## config.mk

```make
export PLATFORM = ihp-sg13g2
export DESIGN_NAME = seq_alu
export DESIGN_NICKNAME = d
export VERILOG_FILES = /design/src/rtl/seq_alu.sv
export SDC_FILE = /design/constraint.sdc
export NUM_CORES = 1
export LEC_CHECK = 0
export BUFFER_PORTS_ARGS = -buffer_cell sg13g2_buf_4
export CELL_PAD_IN_SITES_DETAIL_PLACEMENT = 0
export CELL_PAD_IN_SITES_GLOBAL_PLACEMENT = 1
export CORE_UTILIZATION = 53
export CTS_CLUSTER_DIAMETER = 100
export DETAILED_ROUTE_END_ITERATION = 7
export PLACE_DENSITY = 0.94
export REMOVE_ABC_BUFFERS = 1
export SKIP_CTS_REPAIR_TIMING = 1
export SYNTH_ARGS = -nofsm -noshare
export SYNTH_HDL_FRONTEND = slang
export SYNTH_SLANG_ARGS = --single-unit
```

## constraint.sdc

```tcl
create_clock -name CLK -period 4.7 [get_ports CLK]
set_input_delay 0.235 -clock CLK [delete_from_list [all_inputs] [get_ports CLK]]
set_output_delay 0.235 -clock CLK [all_outputs]
set_load 0.02 [all_outputs]
```

## src/rtl/seq_alu.sv

```systemverilog
// seq_alu: handshaked ALU; single-cycle ops register in one cycle,
// MULU/DIVU/REMU iterate one bit per cycle (shift-add / restoring division).
module seq_alu #(
  parameter int WIDTH = 32
) (
  input  logic             CLK,
  input  logic             nRST,
  input  logic             in_valid,
  output logic             in_ready,
  input  logic [3:0]       aluop,
  input  logic [WIDTH-1:0] portA,
  input  logic [WIDTH-1:0] portB,
  output logic             out_valid,
  input  logic             out_ready,
  output logic [WIDTH-1:0] portOut,
  output logic             negative,
  output logic             zero,
  output logic             overflow,
  output logic             div0
);
  localparam int SHW = $clog2(WIDTH);
  localparam logic [3:0] MULU = 4'd10, DIVU = 4'd11, REMU = 4'd12;
  typedef enum logic [1:0] {IDLE, BUSY, DONE} state_t;
  state_t           r_state;
  logic [3:0]       r_op;
  logic [SHW-1:0]   r_cnt;
  logic [WIDTH-1:0] r_acc, r_x, r_y;
  logic [WIDTH-1:0] w_sum, w_diff, w_res, w_mul_acc, w_rem, w_q, w_long_res, w_val;
  logic [WIDTH:0]   w_shift, w_trial;
  logic             w_long, w_dz, w_ovf, w_ge, w_start, w_go_busy, w_last, w_load;
  assign w_sum     = portA + portB;
  assign w_diff    = portA - portB;
  assign w_long    = aluop inside {MULU, DIVU, REMU};
  assign w_dz      = (aluop == DIVU || aluop == REMU) && portB == '0;
  assign w_ovf     = aluop == 4'd2 ? (portA[WIDTH-1] == portB[WIDTH-1] && w_sum[WIDTH-1] != portA[WIDTH-1]) :
                     aluop == 4'd3 ? (portA[WIDTH-1] != portB[WIDTH-1] && w_diff[WIDTH-1] != portA[WIDTH-1]) : 1'b0;
  always_comb begin
    w_res = '0;
    case (aluop)
      4'd0:  w_res = portA << portB[SHW-1:0];
      4'd1:  w_res = portA >> portB[SHW-1:0];
      4'd2:  w_res = w_sum;
      4'd3:  w_res = w_diff;
      4'd4:  w_res = portA & portB;
      4'd5:  w_res = portA | portB;
      4'd6:  w_res = portA ^ portB;
      4'd7:  w_res = ~(portA | portB);
      4'd8:  w_res = WIDTH'($signed(portA) < $signed(portB));
      4'd9:  w_res = WIDTH'(portA < portB);
      DIVU:  w_res = '1;
      REMU:  w_res = portA;
      default: w_res = '0;
    endcase
  end
  // r_acc is the product (MULU) or partial remainder (DIVU/REMU); r_x shifts the dividend out and quotient in
  assign w_mul_acc  = r_acc + (r_y[0] ? r_x : '0);
  assign w_shift    = {r_acc, r_x[WIDTH-1]};
  assign w_trial    = w_shift - {1'b0, r_y};
  assign w_ge       = ~w_trial[WIDTH];
  assign w_rem      = w_ge ? w_trial[WIDTH-1:0] : w_shift[WIDTH-1:0];
  assign w_q        = {r_x[WIDTH-2:0], w_ge};
  assign w_long_res = r_op == MULU ? w_mul_acc : r_op == DIVU ? w_q : w_rem;
  assign w_start    = r_state == IDLE && in_valid;
  assign w_go_busy  = w_start && w_long && !w_dz;
  assign w_last     = r_state == BUSY && r_cnt == SHW'(WIDTH - 1);
  assign w_load     = (w_start && !w_go_busy) || w_last;
  assign w_val      = r_state == BUSY ? w_long_res : w_res;
  assign in_ready   = r_state == IDLE;
  assign out_valid  = r_state == DONE;
  always_ff @(posedge CLK or negedge nRST) begin
    if (!nRST) begin
      r_state  <= IDLE;
      r_op     <= '0;
      r_cnt    <= '0;
      r_acc    <= '0;
      r_x      <= '0;
      r_y      <= '0;
      portOut  <= '0;
      negative <= 1'b0;
      zero     <= 1'b1;
      overflow <= 1'b0;
      div0     <= 1'b0;
    end else begin
      if (w_load) begin
        portOut  <= w_val;
        negative <= w_val[WIDTH-1];
        zero     <= w_val == '0;
        overflow <= r_state == IDLE && w_ovf;
        div0     <= r_state == IDLE && w_dz;
      end
      case (r_state)
        IDLE: if (in_valid) begin
          r_op    <= aluop;
          r_cnt   <= '0;
          r_acc   <= '0;
          r_x     <= portA;
          r_y     <= portB;
          r_state <= w_go_busy ? BUSY : DONE;
        end
        BUSY: begin
          r_cnt <= r_cnt + 1'b1;
          r_acc <= r_op == MULU ? w_mul_acc : w_rem;
          r_x   <= r_op == MULU ? r_x << 1 : w_q;
          r_y   <= r_op == MULU ? r_y >> 1 : r_y;
          if (w_last) r_state <= DONE;
        end
        DONE: if (out_ready) r_state <= IDLE;
        default: r_state <= IDLE;
      endcase
    end
  end
endmodule

```

==> results of run 1 <==
==> state kept, by name (all words and copies together) (netlist names) <==
signal    count
zero          1
portOut      32
r_y          32
r_x          32
r_cnt         5
overflow      1
r_op          4
div0          1
r_state       2
r_acc        32
==> layout by cell type (no fill, tap or decap), types with 5 or more instances in the layout <==
cell        n
a21o_1     73
a21oi_1   297
a21oi_2     7
a221oi_1  102
a22oi_1   100
and2_1     96
and3_1     23
and4_1     23
buf_1     381
buf_16     49
buf_2       5
buf_4     109
dfrbpq_1  142
inv_1     131
inv_2       6
mux2_1    156
mux4_1     22
nand2_1   351
nand2b_1  103
nand3_1   142
nand3b_1   20
nand4_1    73
nor2_1    337
nor2b_1    75
nor3_1    108
nor4_1     44
nor4_2      6
o21ai_1   461
or2_1      63
or3_1      15
or4_1      13
xnor2_1   120
xor2_1     50
==> how the worst max path moves through the flow <==
stage / endpoint / slack [ps] / cells past startpoint / from
2_1_floorplan: zero$_DFFE_PN1P_ / -210 / 12 / r_state[0]$_DFFE_PN0P_
3_3_place_gp: zero$_DFFE_PN1P_ / 790 / 16 / r_acc[5]$_DFFE_PN0P_
3_5_place_dp: zero$_DFFE_PN1P_ / 780 / 18 / r_acc[1]$_DFFE_PN0P_
4_1_cts: zero$_DFFE_PN1P_ / 710 / 18 / r_x[31]$_DFFE_PN0P_
5_1_grt: zero$_DFFE_PN1P_ / 430 / 18 / r_x[31]$_DFFE_PN0P_
6_report: zero$_DFFE_PN1P_ / 580 / 16 / r_acc[5]$_DFFE_PN0P_
==> cell type report <==
cell class              count  area [um2]  share of cell area, %
repair buffers            495        4390                   9.96
multi-input cells        2893       29800                   67.5
inverters                 124         691                   1.57
clock buffers              49        2220                   5.04
clock inverters            14        76.2                  0.173
flip-flops and latches    142        6960                   15.8
==> routing by layer <==
layer   GRT usage, %  vias to the layer above
Metal1             -                    12900
Metal5         0.191                        -
Metal4          2.05                      116
Metal2          37.4                    13300
Metal3          26.4                     1990
==> logic make-up (layout without fill, tap and decap cells) <==
group                     after synthesis  after routing  share of synthesized area, %
and+or+nand+nor                      1505           1505                          31.3
AOI/OAI and AO/OA                    1040           1040                          24.9
buffers and inverters                 638            682                          12.6
muxes                                 178            178                          8.73
xor gates and xnor gates              170            170                          5.87
DFF                                   142            142                          16.6
==> metrics by stage <==
step	TNS [ps]	hold slack, ps	cells
finish	0	139	3717
global placement	0	278	3654
detailed placement	0	282	3654
CTS	0	90.8	3717
global route	0	93.7	3717
floorplan	-206	272	3159
==> power groups by stage <==
stage / Clock (W) / Sequential [W] / Combinational [W]
detailed placement: 0 / 0.00267 / 0.00327
global placement: 0 / 0.00267 / 0.00324
global route: 0.00213 / 0.00272 / 0.00366
CTS: 0.00207 / 0.00266 / 0.00330
finish: 0.00207 / 0.00268 / 0.00340
floorplan: 0 / 0.00267 / 0.00195
==> worst max-delay path, cell delays in order (launching register included) <==
cell and delay, ps:
dfrbpq_1 210, buf_1 150, nor2_1 120, o21ai_1 170, a22oi_1 420, nand4_1 280
and4_1 210, o21ai_1 390, nand2_2 380, a221oi_1 230, a22oi_1 160, or4_1 280
nor4_2 190, nand4_1 320, nor4_2 200, and4_1 210, o21ai_1 70
==> impl_results.md, run 1 <==
- Status: complete, but fails checks
- Failing checks: fanout limit
- Max IR drop VDD: 5770 uV
- Top FF cell, synth: dfrbpq_1
- Vias per Instance: roughly 7.6
- Power Internal: roughly 0.0050 W
- Post-synth top area share: roughly 17%
- Max Cap Violations: 0
- Clock power frac: between 20% and 30%
- Nets: between 3000 and 4000
- DRC viols: 0
- Starting Density: 53.4%
- Worst slew pin tran: between 700 and 800 ps
- Worst-Skew Late Latency: roughly 300 ps
- Core Area: around 80000 um2
- Clock slew at reported path FFs: ~20 ps
- Net Sw Frac: between 30% and 40%
- Leak: about 2400 nW
- Post-synthesis sequential area ratio: 16.6%
- R2R Path Start: r_acc[5]$_DFFE_PN0P_
- Power per Cell Area: approximately 180 nW/um2
- DR WL/cell: ~34 um
- Yosys warns: 1
- Post-Place Cell Area: roughly 42000 um2
- Normalized max-slew margin: between 60% and 70%
- Req. time, crit path: about 4900 ps
- GPL Wtd Cong: between 0.6 and 0.7
- FF-to-FF End: zero$_DFFE_PN1P_
- Post-synth top area cell: dfrbpq_1
- Arrival time of the worst setup path: about 4300 ps
- Fillers: about 4600
- Largest net degree at the start of global routing: 17
- R2R setup slack: approximately 580 ps
- Psw: between 0.003 and 0.004 W
- Max Clk Rate: around 240 MHz
- CTS tree: built
- I/O pin count: between 100 and 150
- Uppermost layer routed: Metal5
- Initial DRT Pass Iterations: 5
- Largest cells by area after synthesis: dfrbpq_1, o21ai_1, mux2_1
- Share of cells above drive strength 1: 5.27%
- Crit share post-route: between 80 and 90%
- Rows: 74
- Final WS setup: 585 ps
- Vias: roughly 28000
- Most frequent cell after synthesis: o21ai_1
- TritonCTS Buffers: 49
- Share of power burned in registers: 32.8%
- DR WL Metal4: 15700 um
- Min Tclk post-route: between 4000 and 5000 ps
- R2R depth: 16
- Initial antenna violation count: 0
- Max-fanout violation count: 1
- Total track usage: 16.2%
- Longest Clk Path Bufs: 3
- Worst Hold Class: input pin to async pin
- TritonCTS Sinks: about 140
- CP Launch Type: flip-flop
- Die H: 317 um
- Post-route cell area: between 40000 and 50000 um2
- Total Wirelength: ~130000 um
- Clock root cell: buf_16
- H-tree depth: 5
- Unique masters post-synth: about 40
- Initial DRC count: between 3000 and 4000
- Diode count: 0
- Post-synth top cells: o21ai_1, buf_1, nand2_1
- Final hold vios: 0
- DIE WIDTH: 317 um
- DP Wirelength: about 110000 um
- Final setup violation count: 0
- Area Overhead vs Synth: 4.94%
- Metal3 wire length: about 58000 um
- Comb power frac: 41.7%
- Crit Path Category: flip-flop to flip-flop
- Final ANT Viol Nets: 0
- Flip-flop and latch count after synthesis: around 140
- First-pass GRT wire length: 188000 um
- IO Port Bufs: ~110
- Post-Synthesis Cells: around 3700
- DP Worst Slack: 778 ps
- # Taps: 0
- Syn avg cell area: 11.4 um2
- Vias in the first global route: between 20000 and 30000
- CP max FO: 8
- RSZ-0062 raised after global routing: false
- Syn Std Cell Area: between 40000 and 50000 um2
- Crit. End Element: flip-flop
- Clk_skew: approximately 15 ps
- Metal2 Wirelength: around 53000 um
- Die area: approximately 100000 um2
- Count of final max-slew check failures: 0
- Post-layout util: 56.0%
- Tot Pwr: between 0.008 and 0.009 W
- Congestion Overflow GR: 0
Note: power is estimated with default switching activity, not from simulation.
==> run 2: changes to the inputs <==
- CORE_UTILIZATION: 53 -> 45
- PLACE_DENSITY: 0.94 -> 0.85
- clock period: 4.7 -> 3.7 ns (I/O delays scaled with it)
==> run 2 against run 1 <==
The flow still finishes with violations (fanout limit). Clock-buffer cell count stayed put. Sequential power is 26% higher. First-iteration DRC count shrank 7.6%. Non-clock buffer count is 72 higher. Critical path type unchanged. Highest routed layer unchanged.
==> impl_results.md, run 2 (synthesis gave the netlist of run 1 again) <==
- Clock power frac: 25.3%
- Failing checks: fanout limit
- Arrival time of the worst setup path: roughly 3700 ps
- Tot Pwr: around 0.010 W
- Leak: roughly 3200 nW
- Rows: 80
- Comb power frac: a little over two fifths
- CTS tree: built
- IO Port Bufs: between 100 and 150
- Req. time, crit path: just under 4000 ps
- Share of power burned in registers: roughly 32%
- Die area: 116000 um2
- Worst slew pin tran: approximately 680 ps
- Worst-Skew Late Latency: about 300 ps
- Most used cell, CP: nand4_1
- First-pass GRT wire length: 192000 um
- Power Internal: roughly 0.0064 W
- Crit Path Category: flip-flop to flip-flop
- I/O pin count: 110
- H-tree depth: 5
- Max Clk Rate: 284 MHz
- Clock slew at reported path FFs: about 20 ps
- Final setup violation count: 0
- Starting Density: approximately 46%
- Longest Clk Path Bufs: 3
- Status: complete, but fails checks
- Crit path max-delay cell type: nand4_1
- Normalized max-slew margin: between 70% and 80%
- Final WS setup: roughly 180 ps
- Metal2 Wirelength: between 50000 and 60000 um
- Vias per Instance: 7.42
- Initial DRT Pass Iterations: 5
- TritonCTS Buffers: just under 50
- Max Cap Violations: 0
- Core Area: a little over 90000 um2
- RSZ-0062 raised after global routing: false
- Placed cells: ~3700
- Clock root cell: buf_16
- Buf/Inv on CP: 0
- Crit. End Element: flip-flop
- Vias in the first global route: 25900
- Final hold vios: 0
- Diode count: 0
- Total track usage: between 10 and 15%
- Crit share post-route: a little over nine tenths
- CP Launch Type: flip-flop
- Vias: 28100
- Non-Filler Instances: 3789
- # Taps: 0
- Most frequent cells in the layout: o21ai_1, buf_1, nand2_1
- Clk_skew: 7.55 ps
- DIE WIDTH: around 340 um
- Max-fanout violation count: 1
- Final ANT Viol Nets: 0
- Initial antenna violation count: 0
- DP Wirelength: 109000 um
- TritonCTS Sinks: 142
- DRC viols: 0
- Net Sw Frac: approximately 38%
- Max IR drop VDD: around 6500 uV
- CP Cell Sequence: nor2b_1, a21o_1, a21oi_1, a22oi_1, nand4_1, and4_1, nor3_2, nor2_2, a21o_1, a221oi_1, nand4_1, nor4_2, nand4_1, nor4_2, and4_1, o21ai_1
- Initial DRC count: between 2000 and 3000
- Setup TNS Final: 0 ps
- CP max FO: 8
- GPL Wtd Cong: ~0.65
- DP Worst Slack: 12.9 ps
- Congestion Overflow GR: 0
- Largest delay share family, worst path: simple AND/OR/NAND/NOR gates
- Psw: roughly 0.004 W
- Most common cell after layout, fill and taps aside: o21ai_1
- Power per Cell Area: about 230 nW/um2
- DR WL/cell: 34.8 um
- Area Overhead vs Synth: 6.25%
- Metal3 wire length: roughly 61000 um
- Count of final max-slew check failures: 0
- Worst path max stage delay: 370 ps
- Worst Hold Class: input pin to flip-flop
- DR WL Metal4: around 14000 um
- Die H: about 340 um
- Nets: ~3800
- Largest net degree at the start of global routing: 17
- Share of cells above drive strength 1: under 10%
- Min Tclk post-route: between 3000 and 4000 ps
- Total Wirelength: about 130000 um
[run 2: routing by layer]
metal	part of all wire (%)	global-route usage, %	vias to the layer above
Metal1	-	-	13100
Metal2	42	32.6	13200
Metal3	47	23.9	1785
Metal4	11	1.57	91
Metal5	0.58	0.0794	-
[run 2: worst register-to-register path: stages, from the launching register on]
cell and delay [ps]:
dfrbpq_1 220, nor2b_1 220, a21o_1 180, a21oi_1 90, a22oi_1 160, nand4_1 220, and4_1 200, nor3_2 270
nor2_2 250, a21o_1 170, a221oi_1 230, nand4_1 210, nor4_2 170, nand4_1 370, nor4_2 180, and4_1 190
o21ai_1 60
[run 2: through the flow]
stage | utilization, % | hold slack (ps) | area, um2
2_1_floorplan | - | 272 | 37400
3_3_place_gp | 45.7 | 276 | 42200
3_5_place_dp | 45.7 | 279 | 42200
4_1_cts | 48.2 | 69.1 | 44500
5_1_grt | 48.4 | 64.1 | 44600
6_report | 48.4 | 96.9 | 44600
[run 2: final cells by class]
type	instances	area (um2)
inverters	124	691
multi-input cells	2893	29800
repair buffers	567	4950
clock buffers	49	2220
clock inverters	14	76.2
flip-flops and latches	142	6960
fillers	5786	47700
[run 2: power groups by stage]
stage	Combinational, W	Clock [W]	Sequential (W)
floorplan	0.00248	0	0.00339
global placement	0.00426	0	0.00335
detailed placement	0.00428	0	0.00336
CTS	0.00431	0.00264	0.00335
global route	0.00479	0.00272	0.00343
finish	0.00444	0.00265	0.00337
[run 2: worst paths after layout]
check	end	slack, ps	cells after the start	from
worst max-delay path	zero$_DFFE_PN1P_	180	16	r_y[12]$_DFFE_PN0P_
worst min-delay path	r_state[1]$_DFFE_PN0P_	100	3	out_ready
worst max register to register	zero$_DFFE_PN1P_	180	16	r_y[12]$_DFFE_PN0P_
worst min register to register	portOut[20]$_DFFE_PN0P_	280	2	portOut[20]$_DFFE_PN0P_
max in group asynchronous	portOut[6]$_DFFE_PN0P_	2570	5	nRST
min in group asynchronous	r_acc[27]$_DFFE_PN0P_	130	1	nRST
